**config.mk**
```make
export PLATFORM = ihp-sg13g2
export DESIGN_NAME = asyn_fifo_rd_upsizer_flat
export DESIGN_NICKNAME = d
export VERILOG_FILES = /design/src/rtl/asyn_fifo_rd_upsizer_if.sv /design/src/rtl/asyn_fifo_rd_upsizer.sv /design/src/flat_wrapper.sv
export SDC_FILE = /design/constraint.sdc
export NUM_CORES = 1
export LEC_CHECK = 0
export ABC_CLOCK_PERIOD_IN_PS = 800
export BUFFER_PORTS_ARGS = -buffer_cell sg13g2_buf_2
export CAP_MARGIN = 10
export CORE_UTILIZATION = 45
export CTS_CLUSTER_DIAMETER = 80
export DETAILED_ROUTE_END_ITERATION = 6
export PLACE_DENSITY_LB_ADDON = 0.1
export REMOVE_ABC_BUFFERS = 1
export SLEW_MARGIN = 30
export SYNTH_ARGS = -nofsm -noshare
export SYNTH_HDL_FRONTEND = slang
export SYNTH_SLANG_ARGS = --single-unit
export TNS_END_PERCENT = 5
```
**constraint.sdc**
```tcl
create_clock -name r_clk -period 0.8 [get_ports r_clk]
set_input_delay 0.12 -clock r_clk [delete_from_list [all_inputs] [get_ports r_clk]]
set_output_delay 0.12 -clock r_clk [all_outputs]
set_load 0.01 [all_outputs]
```
**src/rtl/asyn_fifo_rd_upsizer_if.sv**
```systemverilog
// Bus bundle for asyn_fifo_rd_upsizer.
// FIFO side : fifo_valid/fifo_data in, fifo_en out (FWFT pop strobe).
// Out side  : o_valid/o_data/o_keep out, o_ready in.
// master = the upsizer, slave = the FIFO plus downstream consumer.
interface asyn_fifo_rd_upsizer_if #(
  parameter int unsigned DATAWIDTH = 8,
  parameter int unsigned RATIO     = 4
);
  logic                          fifo_valid;
  logic [DATAWIDTH-1:0]          fifo_data;
  logic                          fifo_en;
  logic                          o_valid;
  logic                          o_ready;
  logic [DATAWIDTH*RATIO-1:0]    o_data;
  logic [RATIO-1:0]              o_keep;

  modport master (
    input  fifo_valid, fifo_data, o_ready,
    output fifo_en, o_valid, o_data, o_keep
  );

  modport slave (
    output fifo_valid, fifo_data, o_ready,
    input  fifo_en, o_valid, o_data, o_keep
  );
endinterface

```
**src/rtl/asyn_fifo_rd_upsizer.sv**
```systemverilog
// Read-side width upsizer for the async FIFO wrapper (r_clk domain).
// Pops FWFT entries of DATAWIDTH bits and packs RATIO of them, LSB lane first, into one
// wide word presented on a valid/ready port.
//
// Ports:
//   r_clk  : sole clock (FIFO read clock)
//   r_rst  : synchronous active-high reset
//   up_io  : asyn_fifo_rd_upsizer_if.master
//            fifo_valid/fifo_data in, fifo_en out (combinational pop strobe)
//            o_valid/o_data/o_keep out, o_ready in
//
// Optional feature: define FLUSH_TIMEOUT_EN to flush a partially filled word after
// TIMEOUT idle cycles with o_keep marking the filled lanes. Without it, words leave only
// when full and o_keep is all ones whenever o_valid is high.
module asyn_fifo_rd_upsizer #(
  parameter int unsigned DATAWIDTH = 8,
  parameter int unsigned RATIO     = 4,
  parameter int unsigned TIMEOUT   = 16
) (
  input logic                    r_clk,
  input logic                    r_rst,
  asyn_fifo_rd_upsizer_if.master up_io
);

  localparam int unsigned      CntW   = $clog2(RATIO);
  localparam logic [CntW-1:0]  CntMax = CntW'(RATIO - 1);

  if (RATIO < 2 || TIMEOUT < 1) begin : g_param_check
    $error("asyn_fifo_rd_upsizer: RATIO must be >= 2 and TIMEOUT >= 1");
  end

  typedef enum logic [0:0] {StFill, StHold} state_e;

  state_e                state_q;
  logic [CntW-1:0]       cnt_q;
  logic [RATIO-1:0]      keep_q;
  logic [DATAWIDTH-1:0]  lane_q [RATIO];

  logic                       pop;
  logic                       flush;
  logic [RATIO-1:0]           part_keep;
  logic [DATAWIDTH*RATIO-1:0] data_packed;

`ifdef FLUSH_TIMEOUT_EN
  localparam int unsigned      IdleW   = $clog2(TIMEOUT + 1);
  localparam logic [IdleW-1:0] IdleMax = IdleW'(TIMEOUT);

  logic [IdleW-1:0] idle_q;

  // Partial flush takes priority over a pop in the same cycle.
  assign flush = (state_q == StFill) && (cnt_q != '0) && (idle_q == IdleMax);
`else
  assign flush = 1'b0;
`endif

  // Pop strobe: never without fifo_valid, never during reset.
  always_comb begin
    pop = 1'b0;
    if (!r_rst) begin
      unique case (state_q)
        StFill:  pop = up_io.fifo_valid && !flush;
        StHold:  pop = up_io.fifo_valid && up_io.o_ready;
        default: pop = 1'b0;
      endcase
    end
  end

  // Lanes below the current fill count, used as the keep mask of a partial flush.
  always_comb begin
    part_keep = '0;
    for (int unsigned k = 0; k < RATIO; k++) begin
      part_keep[k] = (CntW'(k) < cnt_q);
    end
  end

  always_comb begin
    data_packed = '0;
    for (int unsigned k = 0; k < RATIO; k++) begin
      data_packed[k*DATAWIDTH +: DATAWIDTH] = lane_q[k];
    end
  end

  assign up_io.fifo_en = pop;
  assign up_io.o_valid = (state_q == StHold);
  assign up_io.o_data  = data_packed;
  assign up_io.o_keep  = keep_q;

  always_ff @(posedge r_clk) begin
    if (r_rst) begin
      state_q <= StFill;
      cnt_q   <= '0;
      keep_q  <= '0;
      for (int unsigned k = 0; k < RATIO; k++) begin
        lane_q[k] <= '0;
      end
`ifdef FLUSH_TIMEOUT_EN
      idle_q  <= '0;
`endif
    end else begin
      unique case (state_q)
        StFill: begin
          if (pop) begin
            lane_q[cnt_q] <= up_io.fifo_data;
            if (cnt_q == CntMax) begin
              state_q <= StHold;
              keep_q  <= '1;
              cnt_q   <= '0;
            end else begin
              cnt_q <= cnt_q + CntW'(1);
            end
          end else if (flush) begin
            state_q <= StHold;
            keep_q  <= part_keep;
            cnt_q   <= '0;
          end
        end
        StHold: begin
          if (up_io.o_ready) begin
            state_q <= StFill;
            keep_q  <= '0;
            // Clear every lane so unfilled lanes of the next word read as zero; a
            // same-cycle pop then overrides lane 0.
            for (int unsigned k = 0; k < RATIO; k++) begin
              lane_q[k] <= '0;
            end
            if (pop) begin
              lane_q[0] <= up_io.fifo_data;
              cnt_q     <= CntW'(1);
            end else begin
              cnt_q <= '0;
            end
          end
        end
        default: state_q <= StFill;
      endcase
`ifdef FLUSH_TIMEOUT_EN
      // Count only while a partial word waits; any pop, flush or empty word clears it.
      if ((state_q == StFill) && (cnt_q != '0) && !pop && !flush) begin
        idle_q <= idle_q + IdleW'(1);
      end else begin
        idle_q <= '0;
      end
`endif
    end
  end

endmodule

```
**src/flat_wrapper.sv**
```systemverilog
// flat-port wrapper written by rule: the top's interface ports become plain ports
module asyn_fifo_rd_upsizer_flat 
#(
  parameter int unsigned DATAWIDTH = 8,
  parameter int unsigned RATIO     = 4,
  parameter int unsigned TIMEOUT   = 16
)
  (r_clk, r_rst, up_io_fifo_valid, up_io_fifo_data, up_io_o_ready, up_io_fifo_en, up_io_o_valid, up_io_o_data, up_io_o_keep);
  asyn_fifo_rd_upsizer_if #(.DATAWIDTH(DATAWIDTH), .RATIO(RATIO)) up_io_i ();
  input logic r_clk;
  input logic r_rst;
  input wire logic [$bits(up_io_i.fifo_valid)-1:0] up_io_fifo_valid;
  input wire logic [$bits(up_io_i.fifo_data)-1:0] up_io_fifo_data;
  input wire logic [$bits(up_io_i.o_ready)-1:0] up_io_o_ready;
  output wire logic [$bits(up_io_i.fifo_en)-1:0] up_io_fifo_en;
  output wire logic [$bits(up_io_i.o_valid)-1:0] up_io_o_valid;
  output wire logic [$bits(up_io_i.o_data)-1:0] up_io_o_data;
  output wire logic [$bits(up_io_i.o_keep)-1:0] up_io_o_keep;
  assign up_io_i.fifo_valid = up_io_fifo_valid;
  assign up_io_i.fifo_data = up_io_fifo_data;
  assign up_io_i.o_ready = up_io_o_ready;
  assign up_io_fifo_en = up_io_i.fifo_en;
  assign up_io_o_valid = up_io_i.o_valid;
  assign up_io_o_data = up_io_i.o_data;
  assign up_io_o_keep = up_io_i.o_keep;
  asyn_fifo_rd_upsizer #(.DATAWIDTH(DATAWIDTH), .RATIO(RATIO), .TIMEOUT(TIMEOUT)) u_core (.r_clk(r_clk), .r_rst(r_rst), .up_io(up_io_i));
endmodule
```
### After elaboration in Yosys (flattened, before gate mapping)

Memories as Yosys holds them, arrays and structs flattened.
Index checks and enable logic that the tools add are counted.

* add/sub/neg operators: 1
* reductions and logical operators: 4
* multiplexer cells: 37
* bitwise gates (word level): 6
* eq/ne operators: 4

Operators by type and width (count)
* $mux 8: 6
* $mux 1: 20
* $mux 4: 3
* $mux 2: 4
* $pmux 4 s2: 1
* $reduce_or 8->1: 1
* $or 1x1->1: 5
* $ne 2x2->1 const B: 2
* $pmux 1 s2: 2
* $pmux 2 s2: 1
* $reduce_and 3->1: 1
* $add 2x1->2 const B: 1
* $eq 2x2->1 const B: 1
* $ne 2x1->1 const B: 1
* $reduce_and 2->1: 1
* $logic_and 1x1->1: 1
* $not 1->1: 1

* memories: 1
* output and inout bits: 38
* bits in registers: 7
* word-level logic and storage cells: 56
* memory bits (writable): 32

Memories
* u_core.lane_q: words 4, bits a word 8, read ports 4, clocked after memory_dff 0, write ports 4, RTL line asyn_fifo_rd_upsizer.sv:37 `logic [DATAWIDTH-1:0] lane_q [RATIO];`

### Logic depth before layout (Yosys ltp)

Gate-level depths: netlist of run 1.

* word-level depth: 10
* mapped depth: 5
* gate-level depth less buffers: 3

### Worst setup path before layout of run 1

Ideal clock, no wire load.

* path type: register to register
* from: reg u_core.state_q, in the netlist u_core.up_io.o_valid
* to: mem u_core.lane_q[1][0]
* required time: 0.679 ns
* cell stages (with the launch flop): 5
* period minus slack after synthesis: 0.848 ns
* path buffers: 1
* arrival time: 0.726 ns
* setup slack: -0.048 ns
* cell sequence: dfrbpq_1 -> nand3b_1 -> o21ai_1 -> buf_4 -> o21ai_1

RTL lines
* from (decl): RTL line asyn_fifo_rd_upsizer.sv:34 `state_e state_q;`
* from (signal assigned): RTL line asyn_fifo_rd_upsizer.sv:90 `state_q <= StFill;`
* from (signal assigned): RTL line asyn_fifo_rd_upsizer.sv:105 `state_q <= StHold;`
* from (signal assigned): RTL line asyn_fifo_rd_upsizer.sv:112 `state_q <= StHold;`
* to (decl): RTL line asyn_fifo_rd_upsizer.sv:37

==> results of run 1 <==
-- power groups by stage --
stage / clock network [uW] / logic (uW) / registers, uW
6_report: 852 / 382 / 2540
5_1_grt: 944 / 422 / 2540
4_1_cts: 869 / 371 / 2540
3_5_place_dp: 0 / 360 / 2570
3_3_place_gp: 0 / 358 / 2570
2_1_floorplan: 0 / 143 / 2590
-- synthesized netlist by cell type (all sizes together) --
cell type / n
nand2b: 1
buf: 18
nand3b: 9
tiehi: 1
nor2b: 10
and3: 1
o21ai: 29
nand4: 25
or3: 1
nor3: 1
a221oi: 1
and2: 10
nand2: 1
dfrbpq: 36
inv: 27
a21o: 11
a21oi: 11
nor2: 1
-- registers in the layout, indices dropped and copies added (netlist names) --
| register | flops |
|---|---|
| u_core.lane_q | 32 |
| u_core.cnt_q | 2 |
| u_core.up_io.o_keep | 1 |
| u_core.up_io.o_valid | 1 |
-- per-layer routing --
layer,vias up,global-route usage
Metal5,-,0
Metal4,0,0
Metal3,31,0.0957
Metal2,680,0.182
Metal1,895,-
-- layout make-up --
cell class	count	area share
flip-flops and latches	36	0.405
multi-input cells	112	0.267
repair buffers	90	0.200
tie cells	36	0.0598
inverters	27	0.0337
clock buffers	9	0.0299
clock inverters	4	0.00499
-- critical path, delay by kind of cell (launching register included) --
family,cells,cell delay (ps)
AND/OR/NAND/NOR,1,140
flip-flops,1,210
buffers and inverters,2,240
AO/OA/AOI/OAI,2,200
-- kinds of logic after synthesis --
| logic type | count (synthesis) |
|---|---|
| buf+inv | 45 |
| other cells | 1 |
| simple gates | 60 |
| compound gates | 52 |
| flops | 36 |
-- what timing repair did --
item                                    in CTS  in global routing
setup buffers                                2                  1
resized for setup                            9                  6
endpoints found under the setup margin      35                 37
pin swaps                                    7                  6
-- through the flow --
step,cell area (sq um),hold slack [ps],setup slack (ps)
after floorplan,3320,176,-519
after global placement,4120,289,-64.6
after detailed placement,4120,289,-70.9
after CTS,4330,90.6,-86.3
after global routing,4370,92.2,-196
final,4370,99.0,-106
-- worst max path at each step --
stage                    startpoint  cells after the start                   to
2_1_floorplan  u_core.up_io.o_valid                      3  u_core.lane_q[2][0]
3_3_place_gp       up_io_fifo_valid                      6  u_core.lane_q[2][7]
3_5_place_dp       up_io_fifo_valid                      6  u_core.lane_q[2][6]
4_1_cts        u_core.up_io.o_valid                      5  u_core.lane_q[3][7]
5_1_grt        u_core.up_io.o_valid                      5  u_core.lane_q[3][7]
6_report       u_core.up_io.o_valid                      5  u_core.lane_q[3][7]
==> impl_results.md, run 1 <==
- DR iter-0 viols: 97
- DRT antenna net count: 0
- DR WL Metal4: 147 um
- Layout Skew: 6.02 ps
- Net Switching: 660 uW
- # hold bufs at CTS: 0
- Setup_tns: -2690 ps
- HP Class: in -> reg
- Remaining DRCs: 0
- Cell area after synthesis: 3250 sq um
- I/O Pins: 50
- Most frequent CP cell: o21ai_1
- All-Layer GR Usage: 0.0667
- Worst Path Max Fanout: 8
- Internal cell power: 3110 uW
- Seq/Total Area, Yosys: 0.542
- CP arrival: 1010 ps
- Largest net degree at the start of global routing: 9
- Simple-gate area share of the yosys netlist: 0.194
- Largest area contributor in the netlist: dfrbpq_1
- Hold_sp: up_io_fifo_data[2]
- Pwr Total: 3770 uW
- Peak supply drop: 17.8 mV
- Layout cell share with drive strength beyond 1: 0.264
- Total gr overflow: 0
- Die footprint: 14400 sq um
- Row cnt: 22
- Synth-to-layout area growth: 34.2%
- Crit path launch type: register
- CP max stage delay: 210 ps
- Max-fanout violation count: 0
- DR WL/cell: 21.6 um
- Min-Delay Endpoint: u_core.lane_q[2][2]
- Clock Root Buffer: buf_4
- # diodes: 0
- Util after Layout: 0.622
- Slew @ Worst Pin: 164 ps
- CP max stage cell: dfrbpq_2
- Yosys cell types: 23
- Port Buf Inserts: 49
- R2R setup slack: -110 ps
- Clock Pin Slew Worst Setup and Hold Paths: 40 ps
- Final setup fails: 36
- CTS tree: built
- Core area: 7030 sq um
- Hold Fails Final Rpt: 0
- DR pass1 iterations: 4
- Cts bufs inserted: 9
- FF+latch area: 1770 sq um
- Metal3 WL post-DR: 2.79 mm
- Die span in x: 120 um
- N_taps: 0
- Clock sinks: 36
- Layout net count: 324
- Mux share of post-synthesis cell area: 0
- Worst setup margin: -106 ps
- Avg Cell Area, Syn: 16.8 sq um
- RR Startpoint: u_core.up_io.o_valid
- Multi-input logic area: 1170 sq um
- CP Cell Sequence: buf_1 -> nand3b_1 -> o21ai_1 -> buf_4 -> o21ai_1
- Max cap viols: 0
- Leakage power: 0.187 uW
- Combinational share of power: 0.101
- Worst Setup End Kind: register
- Main combinational cell family by area after synthesis: simple AND/OR/NAND/NOR gates
- First-pass GRT wire length: 10.2 mm
- XOR/XNOR share of the synthesized area: 0
- Minimum clock period: 906 ps
- Clock Latency Late Sink: 230 ps
- Gate Count Post-Synth: 194
- Max transition margin: 0.935
- Routed Metal2 length: 3.85 mm
- Post-synthesis compound-gate area fraction: 0.161
- Failing checks: negative setup slack
- Die Ht: 120 um
- Synth warn: 1
- Crit share post-route: 1.13
- Sw frac: 0.175
- Vias: 1606
- Fill cells: 388
- Via density per instance: 5.11
- Critical path required time: 910 ps
- Status: finished, violations left
- RSZ-0062 raised after global routing: true
- Pins Over Slew Limit: 0
- Commonest non-fill, non-tap cell in the layout: buf_2
- Total Wirelength: 6.79 mm
- CTS Buffer Depth: 2
- Fmax: 1100 MHz
- Vias in the first global route: 1623
- Worst r2r dst: u_core.lane_q[3][7]
- H-Tree Level Count: 3
- Hold Crit Depth: 3
- Power Density: 864 nW/um^2
- Synth area leaders: dfrbpq_1 54%, nand4_1 8.4%, o21ai_1 8.1%
- Layout Cells excl Fill: 314
- Placed Instances: 298
- Final Wtd Congestion: 0.487
- Top layer reached by signal wires: Metal4
- Dpl hpwl: 5.18 mm
- Initial core utilization: 0.463
- Yosys reg bits: 36
- Clock power frac: 0.226
- Register share of total power: 0.673
- R2R depth: 5
- Critical path class: reg -> reg
- Yosys top cell area share: 0.542
- Initial antenna violation count: 0
- Most frequent cells in the layout: 56 x buf_2, 36 x tiehi, 34 x dfrbpq_1, 31 x inv_1, 29 x o21ai_1
Note: power is estimated with default switching activity, not from simulation.
==> run 2: changes to the inputs <==
--- a/config.mk
+++ b/config.mk
@@ -6,11 +6,11 @@
 export NUM_CORES = 1
 export LEC_CHECK = 0
 export ABC_CLOCK_PERIOD_IN_PS = 800
-export BUFFER_PORTS_ARGS = -buffer_cell sg13g2_buf_2
 export CAP_MARGIN = 10
-export CORE_UTILIZATION = 45
-export CTS_CLUSTER_DIAMETER = 80
+export CORE_UTILIZATION = 55
+export CTS_CLUSTER_DIAMETER = 30
 export DETAILED_ROUTE_END_ITERATION = 6
+export DONT_BUFFER_PORTS = 1
 export PLACE_DENSITY_LB_ADDON = 0.1
 export REMOVE_ABC_BUFFERS = 1
 export SLEW_MARGIN = 30
==> impl_results.md, run 2 (same netlist as run 1, synthesis figures left out) <==
- Total Wirelength: 6.64 mm (was 6.79 mm)
- Slew @ Worst Pin: 185 ps (was 164 ps)
- Row cnt: 19 (was 22)
- Clock Pin Slew Worst Setup and Hold Paths: 40 ps (about the same)
- Vias in the first global route: 1465 (was 1623)
- H-Tree Level Count: 3 (unchanged)
- Largest regs: u_core.lane_q (32), u_core.cnt_q (2) (unchanged)
- Clock Latency Late Sink: 220 ps (was 230 ps)
- Initial antenna violation count: 0 (unchanged)
- DR WL/cell: 25.2 um (was 21.6 um)
- DR iter-0 viols: 186 (was 97)
- Hold Fails Final Rpt: 0 (unchanged)
- N_taps: 0 (unchanged)
- Dpl hpwl: 5.09 mm (was 5.18 mm)
- Cts bufs inserted: 9 (unchanged)
- Die footprint: 12500 sq um (was 14400 sq um)
- Leakage power: 0.117 uW (was 0.187 uW)
- First-pass GRT wire length: 9.87 mm (was 10.2 mm)
- HP Class: in -> reg (unchanged)
- Pins Over Slew Limit: 0 (unchanged)
- Die span in x: 112 um (was 120 um)
- Initial core utilization: 0.594 (was 0.463)
- Fill cells: 251 (was 388)
- Layout cell share with drive strength beyond 1: 0.174 (was 0.264)
- Crit share post-route: 1.12 (was 1.13)
- Status: finished, violations left (unchanged)
- Port Buf Inserts: 0 (was 49)
- Total gr overflow: 0 (unchanged)
- Metal3 WL post-DR: 2.76 mm (was 2.79 mm)
- Failing checks: negative setup slack (unchanged)
- Worst setup margin: -96.8 ps (was -106 ps)
- DR pass1 iterations: 4 (unchanged)
- Power Density: 927 nW/um^2 (was 864 nW/um^2)
- Cell area after layout: 3980 sq um (was 4370 sq um)
- Layout Skew: 5.00 ps (was 6.02 ps)
- Worst Setup End Kind: register (unchanged)
- I/O Pins: 50 (unchanged)
- Peak supply drop: 11.7 mV (was 17.8 mV)
- Clock Root Buffer: buf_4 (unchanged)
- Max transition margin: 0.926 (was 0.935)
- Worst Path Max Fanout: 8 (unchanged)
- Critical path required time: 910 ps (about the same)
- All-Layer GR Usage: 0.0749 (was 0.0667)
- CP arrival: 1010 ps (about the same)
- Most frequent cells in the layout: 36 x tiehi, 33 x dfrbpq_1, 31 x inv_1, 29 x o21ai_1, 25 x nand4_1 (was 56 x buf_2, 36 x tiehi, 34 x dfrbpq_1, 31 x inv_1, 29 x o21ai_1)
- Largest register FFs: 32 (unchanged)
- Fmax: 1120 MHz (was 1100 MHz)
- Final Wtd Congestion: 0.481 (was 0.487)
- Synth-to-layout area growth: 22.5% (was 34.2%)
- Multi-input logic area: 1210 sq um (was 1170 sq um)
- Place WS: -81.0 ps (was -70.9 ps)
- Vias: 1548 (was 1606)
- Final setup fails: 35 (was 36)
- # diodes: 0 (unchanged)
- Core area: 5480 sq um (was 7030 sq um)
- Clock sinks: 36 (unchanged)
- CP max stage delay: 260 ps (was 210 ps)
- Critical path class: reg -> reg (unchanged)
- Crit path launch type: register (unchanged)
- CTS Buffer Depth: 2 (unchanged)
- RSZ-0062 raised after global routing: true (unchanged)
- CP max stage cell: or3_2 (was dfrbpq_2)
- Remaining DRCs: 0 (unchanged)
- CP Cell Sequence: buf_2 -> or3_2 -> a21oi_1 -> a21o_1 (was buf_1 -> nand3b_1 -> o21ai_1 -> buf_4 -> o21ai_1)
- Layout net count: 274 (was 324)
- CTS tree: built (unchanged)
- Max cap viols: 0 (unchanged)
- DR WL Metal4: 281 um (was 147 um)
- FF+latch area: 1770 sq um (about the same)
- Placed Area: 3620 sq um (was 4120 sq um)
- Routed Metal2 length: 3.60 mm (was 3.85 mm)
- DRT antenna net count: 0 (unchanged)
- Commonest non-fill, non-tap cell in the layout: tiehi (was buf_2)
- Max-fanout violation count: 0 (unchanged)
- Register bank with the most flops: u_core.lane_q (unchanged)
- Hold Worst Slack: 9.79 ps (was 99.0 ps)
- Minimum clock period: 897 ps (was 906 ps)
- Die Ht: 112 um (was 120 um)
- Largest net degree at the start of global routing: 15 (was 9)
- Via density per instance: 5.86 (was 5.11)
[run 2: cell count changes in the layout (fill, tap and decap cells not counted), sizes merged]
cell and change:
dlygate4sd3 +4, buf -54
[run 2: report_power, final]
group | switching [uW] | internal [uW]
registers | 42.7 | 2520
logic | 166 | 136
clock network | 405 | 426
[run 2: final cells by class]
| type | instances | share of cell area |
|---|---|---|
| multi-input cells | 112 | 0.304 |
| flip-flops and latches | 36 | 0.444 |
| inverters | 27 | 0.0369 |
| clock inverters | 4 | 0.00546 |
| clock buffers | 9 | 0.0328 |
| tie cells | 36 | 0.0656 |
| repair buffers | 40 | 0.112 |
[run 2: what timing repair did]
item | in CTS | in global routing
resized for setup | 7 | 14
endpoints found under the setup margin | 35 | 36
hold buffers | 3 | 1
setup buffers | 3 | 6
pin swaps | 7 | 10
endpoints found under the hold margin | 4 | 1
[run 2: metrics by stage]
stage	setup TNS (ps)	std cells	total power (uW)	utilization
after global routing	-3180	264	3840	0.727
after CTS	-727	257	3690	0.703
after floorplan	-15290	211	2730	-
after global placement	-387	239	2830	0.661
after detailed placement	-1330	239	2840	0.661
final	-1180	264	3690	0.727
[run 2: critical path: cells and delay by family, from the launching register on]
family                 cells  cell delay (ps)
AO/OA/AOI/OAI              2              210
buffers and inverters      1              100
flip-flops                 1              210
AND/OR/NAND/NOR            1              260
[run 2: path summary, 6_finish.rpt]
kind                               start                      to  slack [ps]  depth (start not counted)
setup / recovery    u_core.up_io.o_valid     u_core.lane_q[0][6]        -100                          4
hold / removal        up_io_fifo_data[2]     u_core.lane_q[2][2]          10                          2
setup reg to reg    u_core.up_io.o_valid     u_core.lane_q[0][6]        -100                          4
hold reg to reg   u_core.up_io.o_keep[2]  u_core.up_io.o_keep[2]         310                          2
[run 2: metal layers]
layer / part of all wire / GRT usage
Metal4: 0.042 / 0.00231
Metal2: 0.54 / 0.207
Metal5: 0 / 0
Metal3: 0.42 / 0.104
==> run 3: changes to the inputs <==
--- a/config.mk
+++ b/config.mk
@@ -5,9 +5,10 @@
 export SDC_FILE = /design/constraint.sdc
 export NUM_CORES = 1
 export LEC_CHECK = 0
+export ABC_AREA = 1
 export ABC_CLOCK_PERIOD_IN_PS = 800
 export CAP_MARGIN = 10
-export CORE_UTILIZATION = 55
+export CORE_UTILIZATION = 54
 export CTS_CLUSTER_DIAMETER = 30
 export DETAILED_ROUTE_END_ITERATION = 6
 export DONT_BUFFER_PORTS = 1
==> impl_results.md, run 3 <==
- Status: finished, violations left (unchanged)
- Failing checks: negative setup slack (unchanged)
- Yosys reg bits: 36 (unchanged)
- I/O Pins: 50 (unchanged)
- Die span in x: 109 um (was 112 um)
- Die Ht: 109 um (was 112 um)
- Post-synthesis compound-gate area fraction: 0.122 (was 0.161)
- First-pass GRT wire length: 9.58 mm (was 9.87 mm)
- Clock Latency Late Sink: 220 ps (about the same)
- Buffer and inverter count on the worst path: 3 (was 1)
- CP Cell Sequence: buf_2 -> nor2_2 -> nand2_2 -> inv_4 -> buf_2 -> nand2_1 -> o21ai_1 (was buf_2 -> or3_2 -> a21oi_1 -> a21o_1)
- Levels on crit path: 7 (was 4)
- Fmax: 1110 MHz (was 1120 MHz)
- Clock Pin Slew Worst Setup and Hold Paths: 40 ps (about the same)
- Mux share of post-synthesis cell area: 0 (unchanged)
- Place WS: -86.8 ps (was -81.0 ps)
- Cell area after layout: 3810 sq um (was 3980 sq um)
- Hold_sp: up_io_fifo_data[6] (was up_io_fifo_data[2])
- Core area: 5270 sq um (was 5480 sq um)
- Die footprint: 11900 sq um (was 12500 sq um)
- Layout cell share with drive strength beyond 1: 0.175 (was 0.174)
- Clock Root Buffer: buf_4 (unchanged)
- CTS tree: built (unchanged)
- R2R depth: 7 (was 4)
- Commonest cells in the netlist: 36 x dfrbpq_1, 34 x nand3_1, 22 x inv_1, 22 x nand2_1, 19 x a21oi_1 (was 36 x dfrbpq_1, 29 x o21ai_1, 27 x inv_1)
- Register share of total power: 0.705 (was 0.693)
- Final setup fails: 35 (unchanged)
- Layout net count: 267 (was 274)
- Internal cell power: 3040 uW (was 3080 uW)
- Placed Instances: 225 (was 239)
- CP max stage delay: 210 ps (was 260 ps)
- Slew @ Worst Pin: 271 ps (was 185 ps)
- Worst Path Max Fanout: 6 (was 8)
- Critical path class: reg -> reg (unchanged)
- Yosys cell types: 19 (was 23)
- Initial antenna violation count: 0 (unchanged)
- Remaining DRCs: 0 (unchanged)
- DR pass1 iterations: 4 (unchanged)
- Count leader, synth: dfrbpq_1 (unchanged)
- Seq/Total Area, Yosys: 0.597 (was 0.542)
- CTS Buffer Depth: 2 (unchanged)
- Setup_tns: -1070 ps (was -1180 ps)
- Largest regs: u_core.lane_q (32), u_core.cnt_q (2) (unchanged)
- DRT antenna net count: 0 (unchanged)
- Dpl hpwl: 4.50 mm (was 5.09 mm)
- DR WL/cell: 24.8 um (was 25.2 um)
- Vias in the first global route: 1428 (was 1465)
- Max-fanout violation count: 0 (unchanged)
- Largest area contributor in the netlist: dfrbpq_1 (unchanged)
- Setup crit start: u_core.up_io.o_valid (unchanged)
- Final Wtd Congestion: 0.510 (was 0.481)
- Pins Over Slew Limit: 0 (unchanged)
- Cts bufs inserted: 9 (unchanged)
- Gate Count Post-Synth: 177 (was 194)
- Largest net degree at the start of global routing: 9 (was 15)
- Synth Flop Type: dfrbpq_1 (unchanged)
- H-Tree Level Count: 3 (unchanged)
- Crit path launch type: register (unchanged)
- Most frequent cells in the layout: 36 x tiehi, 34 x nand3_1, 34 x dfrbpq_1, 24 x inv_1 (was 36 x tiehi, 33 x dfrbpq_1, 31 x inv_1, 29 x o21ai_1, 25 x nand4_1)
- Placed Area: 3340 sq um (was 3620 sq um)
- DR iter-0 viols: 90 (was 186)
- RR Startpoint: u_core.up_io.o_valid (unchanged)
- Most frequent CP cell: buf_2
- Critical path required time: 890 ps (was 910 ps)
- Layout Skew: 3.86 ps (was 5.00 ps)
- Main combinational cell family by area after synthesis: simple AND/OR/NAND/NOR gates (unchanged)
- Via density per instance: 5.51 (was 5.86)
- Port Buf Inserts: 0 (unchanged)
- Max transition margin: 0.892 (was 0.926)
- Power Density: 953 nW/um^2 (was 927 nW/um^2)
- Fill cells: 244 (was 251)
- Total gr overflow: 0 (unchanged)
- Commonest non-fill, non-tap cell in the layout: tiehi (unchanged)
- Max cap viols: 0 (unchanged)
- Initial core utilization: 0.560 (was 0.594)
- Hold Crit Depth: 2 (unchanged)
- Combinational share of power: 0.063 (was 0.082)
- Minimum clock period: 902 ps (was 897 ps)
- RSZ-0062 raised after global routing: true (unchanged)
- Clock sinks: 36 (unchanged)
- # diodes: 0 (unchanged)
- Synth area leaders: dfrbpq_1 60%, nand3_1 10%, a21oi_1 5.8% (was dfrbpq_1 54%, nand4_1 8.4%, o21ai_1 8.1%)
- Peak supply drop: 8.64 mV (was 11.7 mV)
- Cell area after synthesis: 2950 sq um (was 3250 sq um)
- Worst Setup End Kind: register (unchanged)
- Avg Cell Area, Syn: 16.7 sq um (was 16.8 sq um)
- Clock power frac: 0.232 (was 0.225)
- Row cnt: 19 (unchanged)
- Yosys top cell area share: 0.597 (was 0.542)
- Vias: 1417 (was 1548)
- Register bank with the most flops: u_core.lane_q (unchanged)
- CP max stage cell: dfrbpq_2 (was or3_2)
- CP top delay family: simple AND/OR/NAND/NOR gates (unchanged)
- Net Switching: 587 uW (was 614 uW)
- Crit share post-route: 1.13 (was 1.12)
- Sw frac: 0.162 (was 0.166)
- DR WL Metal4: 199 um (was 281 um)
- N_taps: 0 (unchanged)
- Largest register FFs: 32 (unchanged)
- CP arrival: 990 ps (was 1010 ps)
- Leakage power: 0.112 uW (was 0.117 uW)
- Worst setup margin: -102 ps (was -96.8 ps)
- Synth-to-layout area growth: 29.0% (was 22.5%)
- Routed Metal2 length: 3.61 mm (was 3.60 mm)
- Synth warn: 1 (unchanged)
- XOR/XNOR share of the synthesized area: 0 (unchanged)
- All-Layer GR Usage: 0.0759 (was 0.0749)
- Simple-gate area share of the yosys netlist: 0.210 (was 0.194)
- Metal3 WL post-DR: 2.57 mm (was 2.76 mm)
- Hold Fails Final Rpt: 0 (unchanged)
- Total Wirelength: 6.38 mm (was 6.64 mm)
- Layout Cells excl Fill: 257 (was 264)
- HP Class: in -> reg (unchanged)
==> run 3: cell count changes after synthesis, sizes merged, moves of 2 or more <==
cell    before  now
nor2         1    5
buf         18    6
nand3        0   34
a21o        11    1
nand3b       9    0
nand2        1   29
and2        10    0
nand4       25    0
a21oi       11   19
o21ai       29   18
nor2b       10    0
inv         27   25
==> run 3: final cells by class <==
cell class / instances / area (sq um) / share of cell area
inverters: 25 / 152 / 0.0400
flip-flops and latches: 36 / 1770 / 0.464
clock inverters: 4 / 21.8 / 0.00571
clock buffers: 9 / 131 / 0.0343
tie cells: 36 / 261 / 0.0686
repair buffers: 38 / 464 / 0.122
multi-input cells: 109 / 1010 / 0.266
==> run 3: worst reg2reg max path: stages, from the launching register on <==
cell and delay (ps):
dfrbpq_2 210, buf_2 90, nor2_2 90, nand2_2 110
inv_4 60, buf_2 90, nand2_1 60, o21ai_1 60
==> run 3: what timing repair did <==
action	4_1_cts	5_1_grt
gates resized for setup	7	11
hold endpoints to repair	13	3
setup endpoints to repair	36	35
hold buffers	9	2
setup buffers	2	6
cloned	0	0
pin swaps	3	8
==> run 3: routing by layer <==
layer,share of wire,vias up,track usage
Metal1,-,738,-
Metal3,0.40,41,0.111
Metal2,0.57,638,0.201
Metal5,0,-,0
Metal4,0.031,0,0.00445
==> run 3: path summary, 6_finish.rpt <==
check | slack [ps] | endpoint
worst max-delay path | -100 | u_core.lane_q[3][6]
worst min-delay path | 9 | u_core.lane_q[2][6]
worst max register to register | -100 | u_core.lane_q[3][6]
worst min register to register | 310 | u_core.up_io.o_keep[2]
==> run 3: cell families (layout without fill, tap and decap cells) <==
logic type | Yosys count | after routing
AO/OA/AOI/OAI | 39 | 39
flip-flops | 36 | 36
buffers and inverters | 31 | 76
other | 1 | 36
AND/OR/NAND/NOR | 70 | 70
==> run 3: per-stage QoR <==
stage                     hold slack (ps)  total power (uW)   util
after detailed placement              181              2760  0.634
after global placement                178              2750  0.634
final                                8.90              3630  0.722
after CTS                          0.0877              3620  0.698
after global routing                 4.60              3750  0.722
after floorplan                       173              2680      -
==> run 3: power groups by stage <==
stage | combinational (uW) | sequential (uW) | clock (uW)
2_1_floorplan | 110 | 2570 | 0
3_3_place_gp | 162 | 2590 | 0
3_5_place_dp | 168 | 2590 | 0
4_1_cts | 206 | 2560 | 857
5_1_grt | 254 | 2560 | 938
6_report | 230 | 2560 | 843
